[src/rtl/seg_scan_driver.sv]
// Time-multiplexed hex seven-segment scanner with a tear-free pending/display buffer pair.
// Optional leading-zero suppression is enabled by defining SEG_LZ_SUPPRESS_EN.
module seg_scan_driver #(
    parameter int DIGITS         = 4,
    parameter int SCAN_DIV       = 1000,
    parameter bit SEG_ACTIVE_LOW = 1'b0,
    parameter bit DIG_ACTIVE_LOW = 1'b0
) (
    input  logic                  clk,
    input  logic                  rst,
    input  logic [4*DIGITS-1:0]   in_value,
    input  logic [DIGITS-1:0]     in_blank,
    input  logic [DIGITS-1:0]     in_dp,
    input  logic                  load,
    output logic [6:0]            out_seg,
    output logic                  out_dp,
    output logic [DIGITS-1:0]     out_dig,
    output logic                  frame_done
);

    localparam int CW = (SCAN_DIV > 1) ? $clog2(SCAN_DIV) : 1;
    localparam int IW = (DIGITS > 1) ? $clog2(DIGITS) : 1;

    localparam logic [6:0]        SEG_OFF = {7{SEG_ACTIVE_LOW}};
    localparam logic              DP_OFF  = SEG_ACTIVE_LOW;
    localparam logic [DIGITS-1:0] DIG_OFF = {DIGITS{DIG_ACTIVE_LOW}};

    function automatic logic [6:0] hex7(input logic [3:0] n);
        logic [6:0] s;
        case (n)
            4'h0: s = 7'h7E;
            4'h1: s = 7'h30;
            4'h2: s = 7'h6D;
            4'h3: s = 7'h79;
            4'h4: s = 7'h33;
            4'h5: s = 7'h5B;
            4'h6: s = 7'h5F;
            4'h7: s = 7'h70;
            4'h8: s = 7'h7F;
            4'h9: s = 7'h73;
            4'hA: s = 7'h77;
            4'hB: s = 7'h1F;
            4'hC: s = 7'h0D;
            4'hD: s = 7'h3D;
            4'hE: s = 7'h6F;
            default: s = 7'h47;
        endcase
        return s;
    endfunction

    logic [CW-1:0]         cnt_q, cnt_d;
    logic [IW-1:0]         idx_q, idx_d;
    logic [4*DIGITS-1:0]   pend_value_q, pend_value_d, disp_value_q, disp_value_d;
    logic [DIGITS-1:0]     pend_blank_q, pend_blank_d, disp_blank_q, disp_blank_d;
    logic [DIGITS-1:0]     pend_dp_q, pend_dp_d, disp_dp_q, disp_dp_d;
    logic [6:0]            seg_q, seg_d;
    logic                  dp_q, dp_d;
    logic [DIGITS-1:0]     dig_q, dig_d;
    logic                  fd_q, fd_d;

    logic                  cnt_last, idx_last, frame_end;
    logic [3:0]            nibble;
    logic                  lz_dark;
    logic [6:0]            seg_raw;
    logic                  dp_raw;
    logic [DIGITS-1:0]     dig_raw;

`ifdef SEG_LZ_SUPPRESS_EN
    // nz_tail[i] is set when any nibble from i upward is nonzero.
    logic [DIGITS:0] nz_tail;
    assign nz_tail[DIGITS] = 1'b0;
    generate
        for (genvar gi = 0; gi < DIGITS; gi++) begin : g_nz_tail
            assign nz_tail[gi] = (disp_value_q[4*gi +: 4] != 4'h0) | nz_tail[gi+1];
        end
    endgenerate
    assign lz_dark = (idx_q != '0) && !nz_tail[idx_q];
`else
    assign lz_dark = 1'b0;
`endif

    always_comb begin
        cnt_last  = (cnt_q == CW'(SCAN_DIV - 1));
        idx_last  = (idx_q == IW'(DIGITS - 1));
        frame_end = cnt_last && idx_last;

        cnt_d = cnt_last ? '0 : cnt_q + CW'(1);
        idx_d = idx_q;
        if (cnt_last) begin
            idx_d = idx_last ? '0 : idx_q + IW'(1);
        end

        pend_value_d = pend_value_q;
        pend_blank_d = pend_blank_q;
        pend_dp_d    = pend_dp_q;
        if (load) begin
            pend_value_d = in_value;
            pend_blank_d = in_blank;
            pend_dp_d    = in_dp;
        end

        // A load landing on the boundary edge bypasses pending so it is not lost for a frame.
        disp_value_d = disp_value_q;
        disp_blank_d = disp_blank_q;
        disp_dp_d    = disp_dp_q;
        if (frame_end) begin
            disp_value_d = pend_value_d;
            disp_blank_d = pend_blank_d;
            disp_dp_d    = pend_dp_d;
        end

        nibble  = disp_value_q[{idx_q, 2'b00} +: 4];
        seg_raw = '0;
        dp_raw  = 1'b0;
        dig_raw = '0;
        if (cnt_q != '0) begin
            dig_raw = DIGITS'(1) << idx_q;
            if (!disp_blank_q[idx_q]) begin
                dp_raw = disp_dp_q[idx_q];
                if (!lz_dark) begin
                    seg_raw = hex7(nibble);
                end
            end
        end

        seg_d = seg_raw ^ SEG_OFF;
        dp_d  = dp_raw ^ DP_OFF;
        dig_d = dig_raw ^ DIG_OFF;
        fd_d  = frame_end;
    end

    always_ff @(posedge clk) begin
        if (rst) begin
            cnt_q        <= '0;
            idx_q        <= '0;
            pend_value_q <= '0;
            pend_blank_q <= '0;
            pend_dp_q    <= '0;
            disp_value_q <= '0;
            disp_blank_q <= '0;
            disp_dp_q    <= '0;
            seg_q        <= SEG_OFF;
            dp_q         <= DP_OFF;
            dig_q        <= DIG_OFF;
            fd_q         <= 1'b0;
        end else begin
            cnt_q        <= cnt_d;
            idx_q        <= idx_d;
            pend_value_q <= pend_value_d;
            pend_blank_q <= pend_blank_d;
            pend_dp_q    <= pend_dp_d;
            disp_value_q <= disp_value_d;
            disp_blank_q <= disp_blank_d;
            disp_dp_q    <= disp_dp_d;
            seg_q        <= seg_d;
            dp_q         <= dp_d;
            dig_q        <= dig_d;
            fd_q         <= fd_d;
        end
    end

    assign out_seg    = seg_q;
    assign out_dp     = dp_q;
    assign out_dig    = dig_q;
    assign frame_done = fd_q;

endmodule
[config.mk]
export PLATFORM = ihp-sg13g2
export DESIGN_NAME = seg_scan_driver
export DESIGN_NICKNAME = d
export VERILOG_FILES = /design/src/rtl/seg_scan_driver.sv
export SDC_FILE = /design/constraint.sdc
export NUM_CORES = 1
export LEC_CHECK = 0
export CAP_MARGIN = 20
export CORE_ASPECT_RATIO = 0.75
export CORE_UTILIZATION = 34
export CTS_CLUSTER_DIAMETER = 60
export CTS_CLUSTER_SIZE = 7
export DETAILED_ROUTE_END_ITERATION = 8
export DONT_BUFFER_PORTS = 1
export PLACE_DENSITY = 0.58
export SLEW_MARGIN = 20
export SYNTH_ARGS = -nofsm -noshare
export SYNTH_HDL_FRONTEND = slang
export SYNTH_SLANG_ARGS = --single-unit
[constraint.sdc]
create_clock -name clk -period 1.7 [get_ports clk]
set_clock_uncertainty 0.05 [all_clocks]
set_input_delay 0.34 -clock clk [delete_from_list [all_inputs] [get_ports clk]]
set_output_delay 0.34 -clock clk [all_outputs]
set_load 0.02 [all_outputs]
==> out/results.ini <==
[sta]
worst_hold_slack_ps=53.7
max_freq_ghz=0.652
drv_fanout=1
tightestPinTransition_ps=278
fin_crit_ps=1530
post-route-period-util_pct=90.3
finalSetupViolCount=0
hold_viol=0
slew_viol_final=0
relSlewSlack_pct=88.9
rsz0062_at_grt=no
fin_tns_setup_ps=0

[floorplanning]
dieArea_um2=28500
initial_utilization_pct=34.8
fp.dieW_um=189
core_um2=17400
die_h_um=151
row_count=30
io_pins=40
taps=0

[synthesis]
synth_top_area_share_pct=58.9
synth.distinct_cells=26
seq_area_frac_synth_pct=58.9
syn_inst=317
synth-seq-cells=73
yosys.area.top_type=dfrbpq_1
synth.top_cells.by_area=dfrbpq_1, mux2_1, nor2_1
yosysWarningCount=1
synth_ff_type=dfrbpq_1
syn_area_um2=6070
synth_area_per_cell_um2=19.1

[power]
power.density_nw_per_um2=616
power_mw=4.50
ir_drop_mv=7.16
p_leak_nw=673

[routing]
ant_nets=0
avgViaCountPerCell=5.15
initialDrtViolationCount=75
wl_mm=9.16
drt-wirelength-per-cell_um=22.6
metal3WireLength_mm=4.43
metal4_length_um=42
wl_metal2_mm=4.69
drc=0
first_pass_iters=4
num_vias=2090

[clock_tree]
holdBufCountCts=0
root_buffer=buf_8
cts_tree=built
cts.sinks=73
postCtsSetupBuffers=0
cts_max_level=4
cts_buffers=17
cts_resized=0
clkTransAtPathRegs_ps=30
clock_latency_ps=300
cts_buffer_depth=2

[placement]
hpwl_mm=6.71
dp_cells=381
place.gp.congestion=0.463
io_buffers=0

[run_status]
violations=fanout limit
outcome=finished with violations

[flow_run]
maxCapViolCount=0

[worst_setup_path]
crit_type=reg -> reg
crit_fanout=8
critical_path_required_ps=1810
endpoint_kind=register
startpoint_type=register
critPathArrivalTime_ps=1640

[final_layout]
final_cell_mix=dfrbpq_1, tiehi, inv_1
fin_util_pct=42.0
syn2layout_area_growth_pct=20.5
drive_gt1_share_pct=4.93
fin_nets=428
antenna_cells=0
instances_no_fill=406

[global_routing]
grt_overflow_total=0
antenna_found_initial=0
grt_pass1_vias=2214
grt_max_degree=48
track_usage_pct=4.70
grt_pass1_wl_mm=14.4

[hold_path]
min_path_type=in -> reg

==> synth_stat cells (2+ instances only) <==
library cell  number
nor3_1             9
dfrbpq_1          73
nand2_1           12
a221oi_1           4
mux4_1             6
inv_1             40
xnor2_1            8
nor2_1            46
or2_1              2
nor2b_1           16
xor2_1             4
a22oi_1           11
mux2_1            25
a21oi_1           16
buf_1             12
nand2b_1          16
o21ai_1            3
nand3_1            5
nor4_1             2
==> registers in the layout (all words and copies together) (netlist names) <==
name and cells:
disp_dp_q 4, out_dig 4, disp_blank_q 4, out_dp 1, frame_done 1, cnt_q 10
pend_dp_q 4, pend_blank_q 4, idx_q 2, pend_value_q 16, out_seg 7, disp_value_q 16
==> stage by stage <==
stage / instance area (um^2) / setup slack (ps)
after global routing: 7310 / 65.0
after global placement: 6510 / 241
after floorplan: 6590 / 387
after CTS: 7290 / 130
final: 7310 / 166
after detailed placement: 6510 / 167
==> power breakdown <==
part | switching [mW] | internal [mW]
Combinational | 0.0535 | 0.0417
Clock | 0.573 | 1.42
Sequential | 0.0232 | 2.39
==> worst max-delay path: stages, from the launching register on <==
cell and delay [ps]:
dfrbpq_1 240, nand3_1 110, buf_4 100, nor4_2 170, buf_1 150, nand2b_1 160, nand2b_1 130, buf_1 200
a22oi_1 90
==> area by class of cell <==
cell class | count | area [um^2]
Tie cell | 73 | 530
Multi-Input combinational cell | 188 | 2130
Inverter | 40 | 218
Clock buffer | 17 | 749
Clock inverter | 7 | 38.1
Fill cell | 1038 | 10100
Sequential cell | 73 | 3580
Timing Repair Buffer | 8 | 65.3
==> routing by layer <==
metal	up-vias	part of all wire (%)	track usage [%]
Metal1	1199	-	-
Metal2	875	51	11.1
Metal3	16	48	8.09
Metal4	0	0.46	0
Metal5	-	0	0
==> final timing paths <==
kind | slack (ps) | start | endpoint | cells past startpoint
setup reg to reg | 170 | cnt_q[0] | disp_value_q[4] | 8
hold reg to reg | 250 | disp_value_q[2] | disp_value_q[2] | 2
hold / removal | 50 | rst | cnt_q[4] | 1
setup / recovery | 170 | cnt_q[0] | disp_value_q[4] | 8
==> cell families after synthesis <==
kind of cell | synth area share [%]
AO/OA/AOI/OAI | 5.77
XOR/XNOR | 2.87
buffers and inverters | 5.80
flip-flops | 58.9
multiplexers | 11.2
other | 0.120
AND/OR/NAND/NOR | 15.3
(Power assumes the default switching activity.)
